--- src/rtl/pcm_sample_fifo_if.sv ---
// rtl/pcm_sample_fifo_if.sv - sample push handshake between bus side and the DAC buffer
interface pcm_sample_fifo_if #(
  parameter int BITDEPTH = 12
);
  logic [BITDEPTH-1:0] in_data;
  logic                in_valid;
  logic                in_ready;

  modport master (output in_data, output in_valid, input in_ready);
  modport slave  (input in_data, input in_valid, output in_ready);
endinterface

--- src/rtl/pcm_sample_fifo.sv ---
// rtl/pcm_sample_fifo.sv - circular PCM sample buffer releasing one sample per sample_clock rising edge
module pcm_sample_fifo #(
  parameter int BITDEPTH   = 12,
  parameter int DEPTH_LOG2 = 6,
  parameter int LOW_WATER  = 16
) (
  input  logic                  clk,
  input  logic                  rst,
  input  logic                  sample_clock,
  input  logic                  flush,
  input  logic                  clr_underrun,
  pcm_sample_fifo_if.slave      in_if,
  output logic [BITDEPTH-1:0]   pcm,
  output logic [DEPTH_LOG2:0]   level,
  output logic                  low_water,
  output logic                  underrun
);

  localparam int LVL_W = DEPTH_LOG2 + 1;
  localparam int DEPTH = 2 ** DEPTH_LOG2;
  localparam logic [LVL_W-1:0]    DEPTH_L     = LVL_W'(DEPTH);
  localparam logic [LVL_W-1:0]    LOW_WATER_L = LVL_W'(LOW_WATER);
  localparam logic [BITDEPTH-1:0] MIDSCALE    = {1'b1, {(BITDEPTH-1){1'b0}}};

  logic [BITDEPTH-1:0]   mem [DEPTH];

  logic [DEPTH_LOG2-1:0] wr_ptr_q, wr_ptr_d;
  logic [DEPTH_LOG2-1:0] rd_ptr_q, rd_ptr_d;
  logic [LVL_W-1:0]      level_q, level_d;
  logic [BITDEPTH-1:0]   pcm_q, pcm_d;
  logic                  underrun_q, underrun_d;
  logic                  low_water_q, low_water_d;
  logic                  sc_prev_q;

  logic tick, empty, full, ready_w, push, pop;

  assign tick    = sample_clock & ~sc_prev_q;
  assign empty   = (level_q == '0);
  assign full    = (level_q == DEPTH_L);
  // Ready depends only on current level, so a full FIFO refuses a push even while popping.
  assign ready_w = rst & ~flush & ~full;
  assign push    = in_if.in_valid & ready_w;
  assign pop     = tick & ~empty;

  assign in_if.in_ready = ready_w;
  assign pcm       = pcm_q;
  assign level     = level_q;
  assign low_water = low_water_q;
  assign underrun  = underrun_q;

  always_comb begin
    wr_ptr_d   = wr_ptr_q;
    rd_ptr_d   = rd_ptr_q;
    level_d    = level_q;
    pcm_d      = pcm_q;
    underrun_d = underrun_q;
    if (flush) begin
      wr_ptr_d   = '0;
      rd_ptr_d   = '0;
      level_d    = '0;
      pcm_d      = MIDSCALE;
      underrun_d = underrun_q & ~clr_underrun;
    end else begin
      if (push) wr_ptr_d = wr_ptr_q + DEPTH_LOG2'(1);
      if (pop) begin
        rd_ptr_d = rd_ptr_q + DEPTH_LOG2'(1);
        pcm_d    = mem[rd_ptr_q];
      end
      level_d = level_q + LVL_W'(push) - LVL_W'(pop);
      // An empty tick holds pcm (no click) and a same-cycle clear loses to it.
      if (tick && empty)     underrun_d = 1'b1;
      else if (clr_underrun) underrun_d = 1'b0;
    end
    low_water_d = (level_d < LOW_WATER_L);
  end

  always_ff @(posedge clk) begin
    if (!rst) begin
      wr_ptr_q    <= '0;
      rd_ptr_q    <= '0;
      level_q     <= '0;
      pcm_q       <= MIDSCALE;
      underrun_q  <= 1'b0;
      low_water_q <= 1'b1;
      sc_prev_q   <= 1'b1;
    end else begin
      wr_ptr_q    <= wr_ptr_d;
      rd_ptr_q    <= rd_ptr_d;
      level_q     <= level_d;
      pcm_q       <= pcm_d;
      underrun_q  <= underrun_d;
      low_water_q <= low_water_d;
      sc_prev_q   <= sample_clock;
    end
  end

  always_ff @(posedge clk) begin
    if (push) mem[wr_ptr_q] <= in_if.in_data;
  end

endmodule
--- src/flat_wrapper.sv ---
// flat-port wrapper written by rule: the top's interface ports become plain ports
module pcm_sample_fifo_flat 
#(
  parameter int BITDEPTH   = 12,
  parameter int DEPTH_LOG2 = 6,
  parameter int LOW_WATER  = 16
)
  (clk, rst, sample_clock, flush, clr_underrun, pcm, level, low_water, underrun, in_if_in_data, in_if_in_valid, in_if_in_ready);
  pcm_sample_fifo_if #(.BITDEPTH(BITDEPTH)) in_if_i ();
  input  logic clk;
  input  logic rst;
  input  logic sample_clock;
  input  logic flush;
  input  logic clr_underrun;
  output logic [BITDEPTH-1:0] pcm;
  output logic [DEPTH_LOG2:0] level;
  output logic low_water;
  output logic underrun;
  input wire logic [$bits(in_if_i.in_data)-1:0] in_if_in_data;
  input wire logic [$bits(in_if_i.in_valid)-1:0] in_if_in_valid;
  output wire logic [$bits(in_if_i.in_ready)-1:0] in_if_in_ready;
  assign in_if_i.in_data = in_if_in_data;
  assign in_if_i.in_valid = in_if_in_valid;
  assign in_if_in_ready = in_if_i.in_ready;
  pcm_sample_fifo #(.BITDEPTH(BITDEPTH), .DEPTH_LOG2(DEPTH_LOG2), .LOW_WATER(LOW_WATER)) u_core (.clk(clk), .rst(rst), .sample_clock(sample_clock), .flush(flush), .clr_underrun(clr_underrun), .in_if(in_if_i), .pcm(pcm), .level(level), .low_water(low_water), .underrun(underrun));
endmodule
--- config.mk ---
export PLATFORM = ihp-sg13g2
export DESIGN_NAME = pcm_sample_fifo_flat
export DESIGN_NICKNAME = d
export VERILOG_FILES = /design/src/rtl/pcm_sample_fifo_if.sv /design/src/rtl/pcm_sample_fifo.sv /design/src/flat_wrapper.sv
export SDC_FILE = /design/constraint.sdc
export NUM_CORES = 1
export LEC_CHECK = 0
export ABC_AREA = 1
export BUFFER_PORTS_ARGS = -buffer_cell sg13g2_buf_2
export CAP_MARGIN = 10
export CORE_MARGIN = 25
export CORE_UTILIZATION = 56
export DETAILED_ROUTE_END_ITERATION = 10
export HOLD_SLACK_MARGIN = 0.03
export PLACE_DENSITY = 0.77
export SKIP_LAST_GASP = 1
export SLEW_MARGIN = 10
export SYNTH_ARGS = -nofsm -noshare
export SYNTH_HDL_FRONTEND = slang
export SYNTH_SLANG_ARGS = --single-unit
--- constraint.sdc ---
create_clock -name clk -period 1.29 [get_ports clk]
set_input_delay 0.258 -clock clk [delete_from_list [all_inputs] [get_ports clk]]
set_output_delay 0.258 -clock clk [all_outputs]
set_load 0.1 [all_outputs]
Word level (Yosys, flattened, before mapping):

Memory sizes are Yosys's and may differ from the RTL's. A register that Yosys moved wholly into a read port is not among the register bits.
Index checks and enable logic that the tools add are counted.

* $add $sub $neg: 4
* magnitude comparators: 1
* equal/unequal tests: 1
* mux-type cells: 6
* bitwise logic cells: 12
* reductions and logical operators: 4

Operator list (number)
* 6-bit by 1-bit adder with 6-bit output (second input constant): 2
* 7-bit by 1-bit adder with 7-bit output: 1
* 7-bit == test (second input constant): 1
* 7-bit zero test: 1
* 7-bit by 5-bit less-than comparator with 1-bit output (second input constant): 1
* 7-bit 2-to-1 mux: 1
* 7-bit by 1-bit subtractor with 7-bit output: 1
* 1-bit bitwise AND: 6
* 1-bit inverter: 6
* 1-bit 2-to-1 mux: 5
* 3-bit nonzero test: 1
* 2-bit OR reduction: 1
* 1-bit logical AND: 1

* register bits: 22
* RAM bits: 768
* input port bits: 18
* output and inout port bits: 22
* logic and storage cells: 35
* memories kept: 1

Memories
* u_core.mem: words 64, width 12, read ports 1, clocked after Yosys merged registers in 1, wr ports 1, line pcm_sample_fifo.sv:25 `logic [BITDEPTH-1:0] mem [DEPTH];`

Logic depth before layout (Yosys ltp):

Gate-level depths: netlist (run 1).

* depth after elaboration: 8
* mapped depth: 16

Worst setup path after synthesis (run 1):

Ideal clock, no wire load.

* path kind: register -> register
* from: register u_core.level_q[4] (netlist: u_core.level[4])
* to: register u_core.low_water_q (netlist: u_core.low_water)
* arrival time: 1.601 ns
* required time: 1.172 ns
* path slack: -0.429 ns
* stages on the path, launching flop included: 15
* clock period less this slack: 1.719 ns
* cells stage by stage: dfrbpq_1 -> buf_4 -> nor2_2 -> nand3_1 -> buf_4 -> nand3_1 -> buf_8 -> a21oi_2 -> nand2_2 -> nand2_2 -> nand4_1 -> nand2_1 -> nand2_1 -> nor2b_2 -> nor2_2

* cells in the longest elaborated chain, start to end: 8
* elaborated cells between the ends (all ways): 11
* classes of those cells: add/sub: 2; order compare: 1; eq/ne: 1; mux: 1; bitwise: 5; reduce/logical: 1

Ends and longest elaborated chain
* start, declared: line pcm_sample_fifo.sv:29 `logic [LVL_W-1:0] level_q, level_d;`
* start signal, assigned: line pcm_sample_fifo.sv:89 `level_q <= level_d;`
* 7-bit == test: line pcm_sample_fifo.sv:39 `assign full = (level_q == DEPTH_L);`
* 1-bit inverter: line pcm_sample_fifo.sv:41 `assign ready_w = rst & ~flush & ~full;`
* 1-bit bitwise AND: line pcm_sample_fifo.sv:41
* 1-bit bitwise AND: line pcm_sample_fifo.sv:42 `assign push = in_if.in_valid & ready_w;`
* 7-bit by 1-bit adder with 7-bit output: line pcm_sample_fifo.sv:69 `level_d = level_q + LVL_W'(push) - LVL_W'(pop);`
* 7-bit by 1-bit subtractor with 7-bit output *: line pcm_sample_fifo.sv:69
* 7-bit 2-to-1 mux *: line pcm_sample_fifo.sv:57 `if (flush) begin`
* 7-bit by 5-bit less-than comparator with 1-bit output *: line pcm_sample_fifo.sv:74 `low_water_d = (level_d < LOW_WATER_L);`
* end signal, assigned: line pcm_sample_fifo.sv:92 `low_water_q <= low_water_d;`
* end, declared: line pcm_sample_fifo.sv:32 `logic low_water_q, low_water_d;`

Mark *: on every way between the ends. The rest lies on a longest branch, timed or not.
A chain may end at the register's enable or synchronous reset.

==> results.yml, run 1 <==
cells_and_area:
  antenna_cells: 0
  fin_area_sq_um: 96200
  area_growth_pct: 36.6
  layout_commonest_cell: "o21ai_1"
  multi_input_area_sq_um: 27700
  fin_util: 0.773
  layout.nets: 5818
  drive_above_1_share: 0.252
  final_cell_mix: "833 x o21ai_1, 802 x tiehi, 793 x dfrbpq_1, 578 x nand2_2, 467 x nand3_1"
  n_fill_cell: 4496
  seq_area_sq_um: 39300
clocking:
  htreeDepth: 4
  cts_buffers: 118
  cts_buffer_depth: 3
  clk_pin_slew_worst_paths_ns: 0.03
  clock_latency_ns: 0.37
  cts_tree: "built"
  clock_tree.root_cell: "buf_16"
  clock-sinks: 802
routing:
  num_vias: 36800
  drt-vias-per-instance: 6.33
  route.metal3.wl_mm: 77.9
  metal2_length_mm: 92.1
  wl_mm: 187
  avgRoutedWirePerCell_um: 32.3
  metal4RoutedLength_mm: 17.0
  drc_errors: 0
  detail-route-antenna-nets: 0
  drt-pass1-iter-count: 5
  top_layer: "Metal5"
  drt_iter0_drc: 3573
timing:
  post-route-period-util: 1.36
  slew_headroom: 0.852
  fmax_ghz: 0.569
  whs_ns: 0.134
  period_needed_ns: 1.76
  fanout_violations: 1
  finalSetupViolCount: 797
  hold_violations: 0
  layout_setup_ws_ns: -0.467
  rsz0062_at_grt: "yes"
  tightest_slew_ns: 0.371
  clock_skew_ns: 0.0136
  finalMaxSlewViolations: 0
worst_setup_path:
  critPathArrivalTime_ns: 1.99
  cp-end-kind: "flip-flop"
  path_max_fanout: 8
  required_ns: 1.52
  startpoint_type: "flip-flop"
  worstSetupPathType: "flip-flop to flip-flop"
  worstRegToRegCells: 13
yosys:
  ys_warn_count: 1
  postSynthAreaPerCell_sq_um: 16.4
  yosysSeqAreaShare: 0.558
  synth-seq-cells: 802
  synth_area_leaders: "dfrbpq_1 56%, o21ai_1 11%, nand2_1 10%"
  synth_cell_types: 31
  syn_inst: 4291
  synth_top_area_frac: 0.558
  synth_top_area_cell: "dfrbpq_1"
  synth_area_sq_um: 70400
floorplan:
  taps: 0
  core_sq_um: 124000
  initial_core_util: 0.566
  io_pins: 40
  die_area_sq_um: 164000
  dieHeight_um: 405
  dieWidth_um: 405
  rows: 93
worst_hold_path:
  hold_depth: 3
  hp-class: "input pin to flip-flop"
grt:
  grt_overflow: 0
  grt_antenna_before_repair: 1
  grt_max_degree: 17
  first_global_vias: 34800
  grt_pass1_wl_mm: 261
  grtUsageTotal: 0.135
placement:
  routabilityCongestion: 0.519
  place_ws_ns: -0.664
  place_area_sq_um: 83600
  hpwl_mm: 127
  portBuffers: 39
power:
  powerDensity_nw_per_um2: 605
  p_total_mw: 58.2
  max-vdd-ir-drop_mv: 22.0
  p_leak_nw: 2670
status:
  status: "finished, violations left"
  violations: "fanout limit, setup timing"
flow_run:
  drv_cap: 0
[cell usage after synthesis, drive strengths merged]
cell,n
nand2,990
o21ai,833
dfrbpq,802
nand3,467
buf,458
nand2b,330
a21oi,150
a22oi,64
inv,55
nor2,47
a221oi,26
nor2b,22
nor3,22
and2,10
mux2,3
nand3b,3
a21o,2
nand4,2
xnor2,2
and3,1
tiehi,1
xor2,1
[logic make-up after synthesis]
group,after synthesis,synth area share
flip-flops,802,0.558
XOR/XNOR,3,0.000619
multiplexers,3,0.000773
buffers and inverters,513,0.0796
AO/OA/AOI/OAI,1075,0.142
AND/OR/NAND/NOR,1894,0.218
other,1,0.000103
[per-layer routing]
metal / up-vias / global-route usage
Metal1: 17300 / -
Metal2: 17300 / 0.330
Metal3: 2169 / 0.211
Metal4: 59 / 0.0115
Metal5: - / 0
[worst max-delay path: stages, from the launching register on]
cell and delay, ns:
dfrbpq_2 0.23, buf_8 0.10, buf_8 0.08, buf_8 0.09
buf_2 0.11, nand2b_1 0.07, nand3_1 0.13, nand3_1 0.08
nand3_1 0.20, nand3_1 0.17, nand3_1 0.19, a21oi_2 0.10
a21oi_2 0.04, nor2_1 0.06
[registers in the layout, indices dropped and copies added, names as in the netlist]
name / cells
u_core.low_water: 1
u_core.rd_ptr_q: 6
u_core.mem: 768
u_core.level: 7
u_core.pcm: 12
u_core.sc_prev_q: 1
u_core.underrun: 1
u_core.wr_ptr_q: 6
[area by class of cell]
| cell class | instances | area share |
|---|---|---|
| repair buffers | 1046 | 0.178 |
| clock buffers | 130 | 0.0613 |
| tie cells | 802 | 0.0605 |
| inverters | 55 | 0.00366 |
| multi-input cells | 2975 | 0.288 |
| flip-flops and latches | 802 | 0.409 |
[power by group]
group	internal, mW	switching [mW]
combinational	0.625	1.33
clock	14.6	7.70
sequential	33.9	0.0697
total	49.1	9.11
[stage by stage]
step / TNS [ns] / instances
floorplan: -106.66 / 5092
global placement: -134.56 / 5538
detailed placement: -157.08 / 5542
CTS: -51.85 / 5782
global route: -212.77 / 5810
finish: -139.89 / 5810
[path summary, 6_finish.rpt]
| kind | from | end | slack (ns) |
|---|---|---|---|
| setup / recovery | u_core.rd_ptr_q[0] | u_core.pcm[10] | -0.47 |
| hold / removal | rst | u_core.sc_prev_q | 0.13 |
| setup reg to reg | u_core.rd_ptr_q[0] | u_core.pcm[10] | -0.47 |
| hold reg to reg | u_core.mem[44][9] | u_core.mem[44][9] | 0.28 |
[repair_timing]
action / in CTS / in global routing
hold buffers: 1 / 0
pin swaps: 75 / 119
cloned: 0 / 0
resized for setup: 318 / 251
setup endpoints to repair: 788 / 805
endpoints found under the hold margin: 1 / 0
setup buffers: 119 / 68
No activity file was read; power rests on OpenSTA's default activity.
==> run 2, diff against run 1 <==
--- a/config.mk
+++ b/config.mk
@@ -11,6 +11,7 @@
 export CORE_MARGIN = 25
 export CORE_UTILIZATION = 56
 export DETAILED_ROUTE_END_ITERATION = 10
+export GPL_TIMING_DRIVEN = 0
 export HOLD_SLACK_MARGIN = 0.03
 export PLACE_DENSITY = 0.77
 export SKIP_LAST_GASP = 1
==> run 2 against run 1 <==
Net effect:
- the flow still finishes with violations (fanout limit, setup timing)
- clock power is essentially flat
- first-iteration DRC count grew 66%
- hold slack lost 0.022 ns
- critical path depth shrank 2
- register-to-register slack lost 0.41 ns
- cell area grew 8.8%
- count of clock-buffer cells in the layout is the same
- setup slack lost 0.41 ns
==> results.yml, run 2 (synthesis gave the netlist of run 1 again) <==
status:
  status: "finished, violations left"
  violations: "fanout limit, setup timing"
timing:
  period_needed_ns: 2.16
  tightest_slew_ns: 0.501
  slew_headroom: 0.800
  fanout_violations: 1
  rsz0062_at_grt: "yes"
  clock_skew_ns: 0.0121
  layout_setup_ws_ns: -0.872
  finalMaxSlewViolations: 0
  fmax_ghz: 0.462
  post-route-period-util: 1.68
  finalSetupViolCount: 795
  hold_violations: 0
worst_setup_path:
  startpoint_type: "flip-flop"
  cp-end-kind: "flip-flop"
  crit_top_cell: "nand3_1"
  critPathArrivalTime_ns: 2.41
  worstSetupPathType: "flip-flop to flip-flop"
  slowest_delay_ns: 0.27
  cpMaxStageDelayCell: "buf_2"
  required_ns: 1.54
  crit_buf_inv: 4
  crit_family: "simple AND/OR/NAND/NOR gates"
  path_max_fanout: 8
  crit_chain: "buf_2 -> inv_4 -> buf_1 -> buf_2 -> a21oi_1 -> nand3_1 -> nand3_1 -> nand3_1 -> nand3_1 -> nand3_1 -> nor2b_1"
placement:
  place_ws_ns: -2.21
  portBuffers: 39
  place_area_sq_um: 85600
  hpwl_mm: 201
  routabilityCongestion: 0.595
  dp_cells: 5489
grt:
  grt_overflow: 0
  first_global_vias: 37000
  grtUsageTotal: 0.208
  grt_max_degree: 17
  grt_pass1_wl_mm: 362
  grt_antenna_before_repair: 1
routing:
  drc_errors: 0
  metal4RoutedLength_mm: 57.1
  drt-vias-per-instance: 7.05
  drt_iter0_drc: 5932
  avgRoutedWirePerCell_um: 48.3
  drt-pass1-iter-count: 5
  metal2_length_mm: 106
  detail-route-antenna-nets: 0
  route.metal3.wl_mm: 114
  num_vias: 42100
  wl_mm: 288
cells_and_area:
  layout_commonest_cell: "o21ai_1"
  n_fill_cell: 3811
  antenna_cells: 0
  fin_area_sq_um: 105000
  area_growth_pct: 48.6
  final_cell_mix: "833 x o21ai_1, 802 x tiehi, 793 x dfrbpq_1, 551 x nand2_2, 467 x nand3_1"
  drive_above_1_share: 0.251
  top_register: "u_core.mem"
  layout.nets: 5977
  fin_cells: 5969
  largest_reg_flops: 768
power:
  max-vdd-ir-drop_mv: 23.0
  power_frac_clock: 0.385
  p_sw_frac: 0.165
  powerDensity_nw_per_um2: 562
  power_frac_comb: 0.037
  p_switching_mw: 9.67
  p_leak_nw: 2390
  seq_power_share: 0.578
  intPower_mw: 49.1
clocking:
  cts_buffer_depth: 3
  htreeDepth: 4
  cts_buffers: 118
  clk_pin_slew_worst_paths_ns: 0.03
  clock_latency_ns: 0.37
  clock_tree.root_cell: "buf_16"
  clock-sinks: 802
  cts_tree: "built"
flow_run:
  drv_cap: 0
floorplan:
  io_pins: 40
  taps: 0
  rows: 93
  core_sq_um: 124000
  die_area_sq_um: 164000
  initial_core_util: 0.566
  dieHeight_um: 405
  dieWidth_um: 405
worst_hold_path:
  hp-class: "input pin to flip-flop"
run 2: cell count changes in the layout (fill, tap and decap cells not counted), moves of 37 or more:
cell,change
buf_8,-37
buf_1,+113
buf_4,-66
buf_16,+222
buf_2,-74
run 2: worst paths after layout:
check,startpoint,cells after the start,to,slack (ns)
worst max-delay path,u_core.rd_ptr_q[2],11,u_core.pcm[5],-0.87
worst min-delay path,rst,3,u_core.underrun,0.11
worst max register to register,u_core.rd_ptr_q[2],11,u_core.pcm[5],-0.87
worst min register to register,u_core.mem[61][7],2,u_core.mem[61][7],0.28
run 2: timing repair:
| item | CTS | global route |
|---|---|---|
| endpoints found under the hold margin | 1 | 0 |
| cloned | 0 | 0 |
| resized for setup | 839 | 464 |
| endpoints found under the setup margin | 794 | 805 |
| setup buffers | 163 | 211 |
| hold buffers | 2 | 0 |
| pin swaps | 80 | 110 |
run 2: power groups by stage:
stage               combinational (mW)  clock, mW  sequential, mW
global route                      2.27       23.0            34.0
floorplan                        0.944          0            34.3
CTS                               1.91       22.2            34.0
finish                            2.18       22.6            34.0
global placement                  1.63          0            34.2
detailed placement                1.78          0            34.2
run 2: metal layers:
| layer | track usage | part of all wire | vias to the layer above |
|---|---|---|---|
| Metal1 | - | - | 17700 |
| Metal2 | 0.433 | 0.37 | 19300 |
| Metal3 | 0.322 | 0.40 | 4490 |
| Metal4 | 0.0802 | 0.20 | 669 |
| Metal5 | 0.0132 | 0.038 | - |
run 2: worst reg2reg max path: stages, from the launching register on:
cell and delay [ns]:
dfrbpq_1 0.17, buf_2 0.12, inv_4 0.10, buf_1 0.21, buf_2 0.27, a21oi_1 0.12, nand3_1 0.17, nand3_1 0.16
nand3_1 0.25, nand3_1 0.11, nand3_1 0.23, nor2b_1 0.13
run 2: layout make-up:
| class | instances | area, sq um | area share |
|---|---|---|---|
| flip-flops and latches | 802 | 39300 | 0.376 |
| tie cells | 802 | 5820 | 0.0556 |
| plain buffers | 445 | 11100 | 0.106 |
| multi-input cells | 2975 | 27700 | 0.265 |
| repair buffers | 760 | 14400 | 0.137 |
| inverters | 55 | 377 | 0.00361 |
| clock buffers | 130 | 5900 | 0.0564 |
run 2: stage by stage:
step	hold slack, ns	setup TNS [ns]	power [mW]	util
3_5_place_dp	0.277	-511.97	36.0	0.688
5_1_grt	0.0406	-314.37	59.3	0.841
2_1_floorplan	0.264	-106.66	35.2	-
6_report	0.111	-264.68	58.7	0.841
3_3_place_gp	0.273	-337.14	35.9	0.667
4_1_cts	0.0430	-234.15	58.0	0.797
==> run 3, diff against run 2 <==
--- a/config.mk
+++ b/config.mk
@@ -9,11 +9,11 @@
 export BUFFER_PORTS_ARGS = -buffer_cell sg13g2_buf_2
 export CAP_MARGIN = 10
 export CORE_MARGIN = 25
-export CORE_UTILIZATION = 56
+export CORE_UTILIZATION = 60
 export DETAILED_ROUTE_END_ITERATION = 10
 export GPL_TIMING_DRIVEN = 0
 export HOLD_SLACK_MARGIN = 0.03
-export PLACE_DENSITY = 0.77
+export PLACE_DENSITY = 0.79
 export SKIP_LAST_GASP = 1
 export SLEW_MARGIN = 10
 export SYNTH_ARGS = -nofsm -noshare
==> constraint.sdc (replaced) <==
create_clock -name clk -period 2.7 [get_ports clk]
set_input_delay 0.54 -clock clk [delete_from_list [all_inputs] [get_ports clk]]
set_output_delay 0.54 -clock clk [all_outputs]
set_load 0.1 [all_outputs]
==> run 3 against run 2 <==
Net effect:
- the flow still finishes with violations (fanout limit, setup timing)
- final cell count down 5.8%
- via count decreased by 7.8%
- sequential power down 52%
- clock skew shrank 0.0015 ns
- die area shrank 5.9%
- wire length decreased by 14%
- critical path depth is 1 higher
- clock power shrank 53%
- critical endpoint is now u_core.pcm[8]
==> results.yml, run 3 (synthesis gave the netlist of run 1 again) <==
status:
  status: "finished, violations left"
  violations: "fanout limit, setup timing"
routing:
  route.metal3.wl_mm: 105
  num_vias: 38800
  drt_iter0_drc: 5407
  wl_mm: 248
  drt-pass1-iter-count: 7
  detail-route-antenna-nets: 0
  metal2_length_mm: 92.3
  drc_errors: 0
  drt-vias-per-instance: 6.91
  metal4RoutedLength_mm: 44.1
  avgRoutedWirePerCell_um: 44.1
floorplan:
  dieHeight_um: 393
  rows: 90
  die_area_sq_um: 154000
  taps: 0
  dieWidth_um: 393
  initial_core_util: 0.605
  io_pins: 40
  core_sq_um: 116000
grt:
  grt_pass1_wl_mm: 330
  first_global_vias: 34900
  grtUsageTotal: 0.203
  grt_overflow: 0
  grt_max_degree: 17
  grt_antenna_before_repair: 1
worst_setup_path:
  r2r-start: "u_core.rd_ptr_q[2]"
  cp-end-kind: "flip-flop"
  path_max_fanout: 8
  crit_start: "u_core.rd_ptr_q[2]"
  worstRegToRegCells: 12
  r2r_end: "u_core.pcm[8]"
  critPathArrivalTime_ns: 3.08
  required_ns: 2.94
  startpoint_type: "flip-flop"
  worstSetupPathType: "flip-flop to flip-flop"
  r2r_setup_slack_ns: -0.14
  crit_path_end: "u_core.pcm[8]"
timing:
  slew_headroom: 0.706
  hold_violations: 0
  finalMaxSlewViolations: 0
  period_needed_ns: 2.84
  layout_setup_ws_ns: -0.139
  post-route-period-util: 1.05
  fanout_violations: 1
  rsz0062_at_grt: "yes"
  finalSetupTns_ns: -0.304
  tightest_slew_ns: 0.736
  finalSetupViolCount: 5
  clock_skew_ns: 0.0106
  fmax_ghz: 0.352
cells_and_area:
  fin_util: 0.735
  layout.nets: 5628
  drive_above_1_share: 0.0993
  fin_area_sq_um: 85400
  area_growth_pct: 21.4
  antenna_cells: 0
  largest_reg_flops: 768
  layout_commonest_cell: "nand2_1"
  final_cell_mix: "982 x nand2_1, 833 x o21ai_1, 802 x dfrbpq_1, 802 x tiehi, 467 x nand3_1"
  top_register: "u_core.mem"
clocking:
  clock-sinks: 802
  cts_buffers: 118
  clock_latency_ns: 0.36
  clock_tree.root_cell: "buf_16"
  cts_buffer_depth: 3
  htreeDepth: 4
  clk_pin_slew_worst_paths_ns: 0.03
  ctsHoldBuffers: 0
  cts_tree: "built"
  postCtsSetupBuffers: 0
power:
  powerDensity_nw_per_um2: 326
  max-vdd-ir-drop_mv: 16.0
  p_leak_nw: 2470
worst_hold_path:
  hp-class: "flip-flop to flip-flop"
placement:
  place_area_sq_um: 79200
  routabilityCongestion: 0.584
  hpwl_mm: 192
  portBuffers: 39
flow_run:
  drv_cap: 0
-- run 3: cell count changes in the layout (fill, tap and decap cells not counted), sizes merged --
| cell | change |
|---|---|
| dlygate4sd3 | -2 |
| buf | -347 |
-- run 3: per-layer routing --
metal,share of wire,global-route usage
Metal5,0.029,0.0111
Metal4,0.18,0.0685
Metal3,0.42,0.318
Metal2,0.37,0.431
-- run 3: what timing repair did --
item | in CTS | in global routing
setup endpoints to repair | 11 | 11
pin swaps | 5 | 9
resized for setup | 60 | 55
-- run 3: critical path, stage by stage (launching register included) --
cell and delay, ns:
dfrbpq_1 0.17, buf_2 0.12, inv_1 0.25, buf_2 0.23, buf_2 0.26, buf_1 0.30
buf_2 0.30, a21oi_1 0.12, o21ai_1 0.23, nand3_1 0.28, nand3_1 0.08, nand3_1 0.24
nor2b_1 0.13
-- run 3: worst min path at each step --
stage | start | end | cells past startpoint
after floorplan | u_core.mem[12][10] | u_core.mem[12][10] | 2
after global placement | u_core.mem[8][1] | u_core.mem[8][1] | 2
after detailed placement | u_core.mem[57][4] | u_core.mem[57][4] | 2
after CTS | rst | u_core.sc_prev_q | 2
after global routing | rst | u_core.sc_prev_q | 2
final | u_core.mem[25][9] | u_core.mem[25][9] | 2
-- run 3: per-stage QoR --
stage | hold slack, ns | cells | setup slack, ns | total power [mW]
finish | 0.285 | 5620 | -0.139 | 27.8
detailed placement | 0.279 | 5490 | -0.670 | 17.2
CTS | 0.281 | 5620 | -0.101 | 27.6
global route | 0.262 | 5620 | -0.0496 | 28.1
floorplan | 0.265 | 5092 | 0.838 | 16.8
global placement | 0.274 | 5131 | 0.210 | 17.1
-- run 3: area by class of cell --
type	instances	area [sq um]
Inverter	55	305
Fill cell	5115	30800
Buffer	458	5350
Timing Repair Buffer	398	3260
Clock buffer	130	5900
Sequential cell	802	39300
Multi-Input combinational cell	2975	25500
Tie cell	802	5820
-- run 3: power breakdown --
part / switching, mW / internal [mW]
clock: 3.74 / 6.98
combinational: 0.693 / 0.189
sequential: 0.0273 / 16.2
